**src/rtl/serial_word_tx_pkg.sv**
```systemverilog
// ============================================================================
// serial_word_tx_pkg
// Line-level constants and FSM state encoding shared by the serial transmitter
// and its matching receiver.
// Revision: 1.0
// ============================================================================
`default_nettype none

package serial_word_tx_pkg;

    typedef enum logic [1:0] {
        IDLE  = 2'd0,
        START = 2'd1,
        DATA  = 2'd2,
        STOP  = 2'd3
    } state_e;

    localparam logic TX_IDLE_LEVEL  = 1'b1;
    localparam logic TX_START_LEVEL = 1'b0;

endpackage

`default_nettype wire

```
**src/rtl/serial_word_tx_bit_timer.sv**
```systemverilog
// ============================================================================
// bit_timer
// Per-bit cycle counter: counts 0..CLKS_PER_BIT-1 and flags the terminal cycle.
// Revision: 1.0
// ============================================================================
`default_nettype none

module bit_timer #(
    parameter int CLKS_PER_BIT = 4
) (
    input  logic clk,
    input  logic reset,
    input  logic clear,
    output logic tick,
    output logic tick_next
);

    localparam int CW = $clog2(CLKS_PER_BIT + 1);
    localparam logic [CW-1:0] c_LAST = CW'(CLKS_PER_BIT - 1);

    logic [CW-1:0] cnt_q;

    always_ff @(posedge clk) begin
        if (reset || clear) begin
            cnt_q <= '0;
        end else if (tick) begin
            cnt_q <= '0;
        end else begin
            cnt_q <= cnt_q + 1'b1;
        end
    end

    assign tick = (cnt_q == c_LAST);

    // tick_next lets the owner register a flag that lines up with the terminal cycle.
    generate
        if (CLKS_PER_BIT == 1) begin : g_single
            assign tick_next = 1'b1;
        end else begin : g_multi
            localparam logic [CW-1:0] c_PRE = CW'(CLKS_PER_BIT - 2);
            assign tick_next = (cnt_q == c_PRE);
        end
    endgenerate

endmodule

`default_nettype wire

```
**src/rtl/serial_word_tx.sv**
```systemverilog
// ============================================================================
// serial_word_tx
// Valid/ready parallel-in, LSB-first serial-out transmitter with start/stop framing.
// Revision: 1.0
// ============================================================================
`default_nettype none

module serial_word_tx
    import serial_word_tx_pkg::*;
#(
    parameter int DATA_W       = 8,
    parameter int CLKS_PER_BIT = 4
) (
    input  logic              clk,
    input  logic              reset,
    input  logic [DATA_W-1:0] in,
    input  logic              in_valid,
    output logic              in_ready,
    output logic              tx,
    output logic              busy,
    output logic              done
);

    localparam int BW = $clog2(DATA_W + 1);
    localparam logic [BW-1:0] c_LAST_BIT = BW'(DATA_W - 1);

    state_e            state_q;
    logic [DATA_W-1:0] shreg_q;
    logic [BW-1:0]     bit_cnt_q;
    logic              tx_q;
    logic              busy_q;
    logic              done_q;

    logic              w_tick;
    logic              w_tick_next;
    logic [DATA_W-1:0] w_shifted;

    // Timer is held at zero while idle, so every frame starts on a fresh bit period.
    bit_timer #(
        .CLKS_PER_BIT (CLKS_PER_BIT)
    ) u_bit_timer (
        .clk       (clk),
        .reset     (reset),
        .clear     (state_q == IDLE),
        .tick      (w_tick),
        .tick_next (w_tick_next)
    );

    assign w_shifted = shreg_q >> 1;

    always_ff @(posedge clk) begin
        if (reset) begin
            state_q   <= IDLE;
            shreg_q   <= '0;
            bit_cnt_q <= '0;
            tx_q      <= TX_IDLE_LEVEL;
            busy_q    <= 1'b0;
            done_q    <= 1'b0;
        end else begin
            case (state_q)
                IDLE: begin
                    done_q <= 1'b0;
                    if (in_valid) begin
                        shreg_q   <= in;
                        bit_cnt_q <= '0;
                        tx_q      <= TX_START_LEVEL;
                        busy_q    <= 1'b1;
                        state_q   <= START;
                    end
                end
                START: begin
                    if (w_tick) begin
                        tx_q    <= shreg_q[0];
                        state_q <= DATA;
                    end
                end
                DATA: begin
                    if (w_tick) begin
                        shreg_q <= w_shifted;
                        if (bit_cnt_q == c_LAST_BIT) begin
                            bit_cnt_q <= '0;
                            tx_q      <= TX_IDLE_LEVEL;
                            done_q    <= (CLKS_PER_BIT == 1);
                            state_q   <= STOP;
                        end else begin
                            bit_cnt_q <= bit_cnt_q + 1'b1;
                            tx_q      <= w_shifted[0];
                        end
                    end
                end
                STOP: begin
                    if (w_tick) begin
                        busy_q  <= 1'b0;
                        done_q  <= 1'b0;
                        state_q <= IDLE;
                    end else begin
                        done_q <= w_tick_next;
                    end
                end
                default: state_q <= IDLE;
            endcase
        end
    end

    assign in_ready = (state_q == IDLE);
    assign tx       = tx_q;
    assign busy     = busy_q;
    assign done     = done_q;

endmodule

`default_nettype wire
```
**config.mk**
```make
export PLATFORM = ihp-sg13g2
export DESIGN_NAME = serial_word_tx
export DESIGN_NICKNAME = d
export VERILOG_FILES = /design/src/rtl/serial_word_tx_pkg.sv /design/src/rtl/serial_word_tx_bit_timer.sv /design/src/rtl/serial_word_tx.sv
export SDC_FILE = /design/constraint.sdc
export NUM_CORES = 1
export LEC_CHECK = 0
export BUFFER_PORTS_ARGS = -buffer_cell sg13g2_buf_2
export CORE_MARGIN = 30
export CORE_UTILIZATION = 49
export DETAILED_ROUTE_END_ITERATION = 10
export PLACE_DENSITY_LB_ADDON = 0.3
export SETUP_SLACK_MARGIN = 0.5
export SYNTH_ARGS = -nofsm -noshare
export SYNTH_HDL_FRONTEND = slang
export SYNTH_SLANG_ARGS = --single-unit
```
**constraint.sdc**
```tcl
create_clock -name clk -period 0.89 [get_ports clk]
set_input_delay 0.1335 -clock clk [delete_from_list [all_inputs] [get_ports clk]]
set_output_delay 0.1335 -clock clk [all_outputs]
set_load 0.02 [all_outputs]
```
# Word-level counts from Yosys, hierarchy flattened
# Index checks and enable logic that the tools add are counted.
# totals
reg_bits,20
input_bits,11
output_inout_bits,4
elab_cells,57
# classes
addsub,2
n_eq_ne,11
muxes,25
n_reduce_logical,12
# ops
cell,count
8-bit 2-to-1 mux,2
8-bit one-hot mux with 2 select lines,1
4-bit 2-to-1 mux,3
2-bit 2-to-1 mux,5
1-bit 2-to-1 mux,9
3-bit AND reduction,3
2-bit one-hot mux with 4 select lines,1
4-bit one-hot mux with 2 select lines,1
"3-bit by 2-bit equality test with 1-bit output, second input constant",2
"2-bit by 1-bit inequality test with 1-bit output, second input constant",3
1-bit one-hot mux with 3 select lines,2
3-bit nonzero test,2
5-bit AND reduction,1
"4-bit by 1-bit adder with 4-bit output, second input constant",1
"2-bit equality test, second input constant",2
"4-bit by 3-bit equality test with 1-bit output, second input constant",1
"2-bit inequality test, second input constant",2
4-bit AND reduction,1
2-bit nonzero test,2
"3-bit by 1-bit adder with 3-bit output, second input constant",1
"2-bit by 1-bit equality test with 1-bit output, second input constant",1
2-bit logical NOT,1
1-bit one-hot mux with 2 select lines,1
2-bit OR reduction,1
1-bit logical OR,1

# Longest topological paths before layout
# depth
depth_word,4
ltp_mapped,6
ltp_nobuf,4

# Hierarchy
# From an unflattened synthesis, not the netlist that was laid out.
# hier_totals
cells_unflattened,133
area_unflattened_um2,2082.9
# by_module_without_submodules
module,n_inst,cells_each,area_each_um2,seq_area_each_um2
serial_word_tx,1,120,1825.2,832.8
bit_timer,1,13,257.6,147.0

# Least setup slack after synthesis
# Ideal clock, no wire load.
# synth_timing
path_kind,reg-to-reg
startpoint,register state_q[1]
endpoint,register shreg_q[0]
setup_ps,138
arrival_time_ps,749
t_required_ps,752
setup_slack_ps,3
path_stages_with_launch,7
n_path_buf,2
synth_period_minus_slack_ps,887
cell_sequence,dfrbpq_1 buf_8 and2_1 a21o_2 buf_8 nand2_2 a221oi_1
# synth_between
elab_chain_cells,3
elab_cells_between_ends,7
classes_between,3 x eq/ne; 1 x mux; 3 x reduce/logical
# synth_rtl
element,line,rtl
start: declaration,serial_word_tx.sv:27,state_e state_q;
start signal: assignment,serial_word_tx.sv:53,state_q <= IDLE;
start signal: assignment,serial_word_tx.sv:68,state_q <= START;
start signal: assignment,serial_word_tx.sv:74,state_q <= DATA;
2-bit equality test or 2-bit logical NOT (tied branches),serial_word_tx.sv:60,case (state_q)
2-bit by 1-bit inequality test with 1-bit output (no source line) (tied with other cells),--,
3-bit AND reduction (no source line),--,
end signal: assignment,serial_word_tx.sv:64,shreg_q <= in;
end signal: assignment,serial_word_tx.sv:79,shreg_q <= w_shifted;
end: declaration,serial_word_tx.sv:28,logic [DATA_W-1:0] shreg_q;
# Parallel ways exist; a longest one is shown, timed or not.
# A chain may end at the register's enable or synchronous reset.

# Worst setup path in the final report
# layout_timing
startpoint,register u_bit_timer.cnt_q[2]
endpoint,register bit_cnt_q[1]
# layout_between
elab_chain_cells,3
# layout_rtl
element,line,rtl
start: declaration,serial_word_tx_bit_timer.sv:21,logic [CW-1:0] cnt_q;
start signal: assignment,serial_word_tx_bit_timer.sv:29,cnt_q <= cnt_q + 1'b1;
3-bit by 2-bit equality test with 1-bit output,serial_word_tx_bit_timer.sv:33,assign tick = (cnt_q == c_LAST);
2-bit by 1-bit inequality test with 1-bit output (no source line),--,
3-bit AND reduction (no source line),--,
end signal: assignment,serial_word_tx.sv:86,bit_cnt_q <= bit_cnt_q + 1'b1;
end: declaration,serial_word_tx.sv:29,logic [BW-1:0] bit_cnt_q;
# Every way passes these cells.

==> impl_metrics.csv <==
group,metric,value,unit
status,outcome,"finished with violations",
status,violations,"setup timing",
global_route,grt_start_max_net_pins,9,
layout,layout.filler_cells,212,
power,power.static_leakage,0.09987,uW
route,vias,1209,
placement,number_of_instances_in_the_placed_design,186,
worst_setup_path,timing_worst_setup_path_type,"reg2reg",
die,die_outline_height,125.1,um
placement,place.port_buffers,14,
worst_setup_path,crit_path_top_delay_cell,"dfrbpq_1",
worst_setup_path,r2r_cells,5,
route,remaining_drc_errors,0,
global_route,number_of_global_route_vias_before_repair,1187,
layout,mostFrequentLayoutCells,"31 x buf_1, 24 x buf_2, 20 x tiehi",
placement,dp_slack,-39.25,ps
worst_setup_path,r2r_start,"u_bit_timer.cnt_q[2]",
min_path,worstHoldStart,"reset",
worst_setup_path,slowest_delay,190,ps
min_path,worstHoldEndpoint,"u_bit_timer.cnt_q[1]",
die,core_area,4164,um2
global_route,grt.total_usage,3.903,%
layout,final-seq-area,992.5,um2
yosys,synth-seq-area-share,47.12,%
die,die-area,15660,um2
cts,clk_sinks,20,
die,floorplan.die.width,125.1,um
yosys,ys.flop_type,"dfrbpq_1",
yosys,avgSynthCellArea,15.29,um2
cts,cts_tree,"built",
route,ant_nets_after_route,0,
route,wl_metal2,2379,um
yosys,yosys_warnings,1,
placement,gp_routability_congestion,0.4970,
yosys,synth_top_cell_area_share,47.12,%
sta,timing_worst_slew_pin_value,158.3,ps
min_path,hold_path_class,"in2reg",
sta,relSlewSlack,93.69,%
yosys,netlist_instances,136,
global_route,grt_antenna_before_repair,0,
cts,tritoncts.num_buffers,5,
placement,detailed_place_hpwl,3211,um
die,tap_cells,0,
cts,clock_tree.htree_level_count,2,
worst_setup_path,worst-endpoint-arrival,950,ps
yosys,synth_area_leader_cell,"dfrbpq_1",
sta,pins_over_their_fanout_limit,0,
global_route,wire_length_of_the_first_global_routing_pass,6998,um
yosys,syn_area,2079,um2
yosys,synth.area.top_cells,"dfrbpq_1 47%, a221oi_1 7.0%, nor2_1 6.6%",
yosys,synth_cell_types,28,
sta,finalHoldViolCount,0,
sta,number_of_pins_with_negative_max_slew_slack_in_the_final_report,0,
layout,antennaDiodeCount,0,
cts,cts.root.buffer_cell,"buf_2",
route,metal3_wirelength,1858,um
layout,areaGrowthSynthToFinish,35.86,%
worst_setup_path,worst-r2r-setup-slack,-30,ps
min_path,holdPathStages,2,
worst_setup_path,cp_cell_sequence,"buf_2 -> nor2b_2 -> a21oi_2 -> or3_1 -> a221oi_1",
cts,worst_setup_hold_path_clk_slew,60,ps
route,drt-vias-per-instance,5.785,
worst_setup_path,cp.required,930,ps
worst_setup_path,start_kind,"register",
run,maxCapViolCount,0,
sta,period_minus_slack,917.7,ps
route,dr_wl_metal4,186,um
sta,min_period_over_period,103.1,%
sta,setup_viol,7,
die,start_util,49.93,%
layout,multi_input_gate_area_in_the_final_layout,1007,um2
route,drtPass1Iterations,4,
die,pin_count,15,
route,drt_iter0_drc,83,
sta,grt_setup_unrepaired,"true",
cts,post_cts_hold_buffer_count,0,
yosys,ys_seq_elements,20,
route,avgRoutedWirePerCell,21.17,um
sta,final_critical_path_setup_slack,-27.69,ps
sta,max_clock_freq,1090,MHz
layout,layout.cells.non_filler,209,
die,rows,17,
route,detail_route.wirelength,4424,um
layout,nets,219,
worst_setup_path,timing.critical_path.to_type,"register",
power,ir_drop,3.889,mV
sta,timing.clock.skew,4.813,ps
worst_setup_path,worstPathMaxFanout,3,
global_route,gr-total-overflow,0,
worst_setup_path,timing.rr.end,"bit_cnt_q[1]",
layout,share_of_final_layout_standard_cells_stronger_than_drive_strength_1,27.75,%
layout,most_frequent_standard_cell_in_the_layout_excluding_fill_and_tap_cells,"buf_1",
cts,cts_max_path_buffers,2,
power,power_density,646.1,nW/um2
cts,clock_latency,190,ps
## synth_stat cells, drive strengths merged (2+ instances only)
library cell and n:
a21oi 11, a221oi 10, a22oi 3, and2 3, buf 9, dfrbpq 20, inv 10, nand2 10
nand2b 7, nor2 19, nor2b 4, nor3 6, nor4 2, o21ai 9, or2 3, or3 2
xnor2 2
## flip-flops by register name, summed over array words and instances, names as in the netlist
register and count:
u_bit_timer.cnt_q 3, bit_cnt_q 4, state_q 2, busy 1, done 1, tx 1, shreg_q 8
## worst max path at each step
| stage | from | endpoint | slack, ps | cells past startpoint |
|---|---|---|---|---|
| after floorplan | state_q[1] | shreg_q[0] | 20 | 6 |
| after global placement | state_q[1] | state_q[0] | -30 | 5 |
| after detailed placement | state_q[1] | shreg_q[2] | -40 | 6 |
| after CTS | u_bit_timer.cnt_q[2] | shreg_q[1] | -20 | 5 |
| after global routing | u_bit_timer.cnt_q[2] | bit_cnt_q[1] | -80 | 5 |
| final | u_bit_timer.cnt_q[2] | bit_cnt_q[1] | -30 | 5 |
## metrics by stage
step / instance area (um2) / power (uW) / hold WS, ps / utilization, % / TNS (ps)
floorplan: 2237 / 1388 / 219.8 / - / 0
global route: 2825 / 1882 / 134.5 / 67.84 / -619.8
detailed placement: 2473 / 1445 / 270.6 / 59.39 / -201.5
CTS: 2769 / 1823 / 136.7 / 66.49 / -38.81
global placement: 2473 / 1440 / 265.3 / 59.39 / -69.51
finish: 2825 / 1825 / 143.3 / 67.84 / -99.67
## layout make-up
| class | instances | area share [%] |
|---|---|---|
| inverter | 10 | 2.055 |
| tie | 20 | 5.138 |
| timing repair buffer | 55 | 19.65 |
| clock buffer | 8 | 2.376 |
| sequential | 20 | 35.13 |
| multi-input combinational | 96 | 35.65 |
## kinds of logic after synthesis
kind of cell           Yosys count  share of synthesized area, %
AND/OR/NAND/NOR                 59                         24.70
multiplexers                     1                        0.8726
flip-flops                      20                         47.12
buffers and inverters           19                         7.592
AO/OA/AOI/OAI                   34                         17.97
XOR/XNOR                         2                         1.396
other                            1                        0.3491
## power by group
part	internal (uW)	switching, uW
clock network	150	202
registers	1260	14.6
logic	95.5	107
total	1500	324
## metal layers
metal | vias up | part of all wire, % | global-route usage (%)
Metal5 | - | 0 | 0
Metal4 | 0 | 4.2 | 0.1767
Metal3 | 34 | 42 | 5.782
Metal2 | 564 | 54 | 10.19
Metal1 | 611 | - | -
## what timing repair did
| item | in CTS | in global routing |
|---|---|---|
| setup buffers | 10 | 5 |
| endpoints found under the hold margin | 0 | 0 |
| pin swaps | 9 | 13 |
| endpoints found under the setup margin | 24 | 24 |
| cloned | 0 | 0 |
| gates resized for setup | 26 | 5 |
## critical path, delay by kind of cell, from the launching register on
kind | cells | cell delay, ps
buffers and inverters | 1 | 80
AOI/OAI and AO/OA | 2 | 260
DFF | 1 | 190
and+or+nand+nor | 2 | 230
No activity file was read; power rests on OpenSTA's default activity.
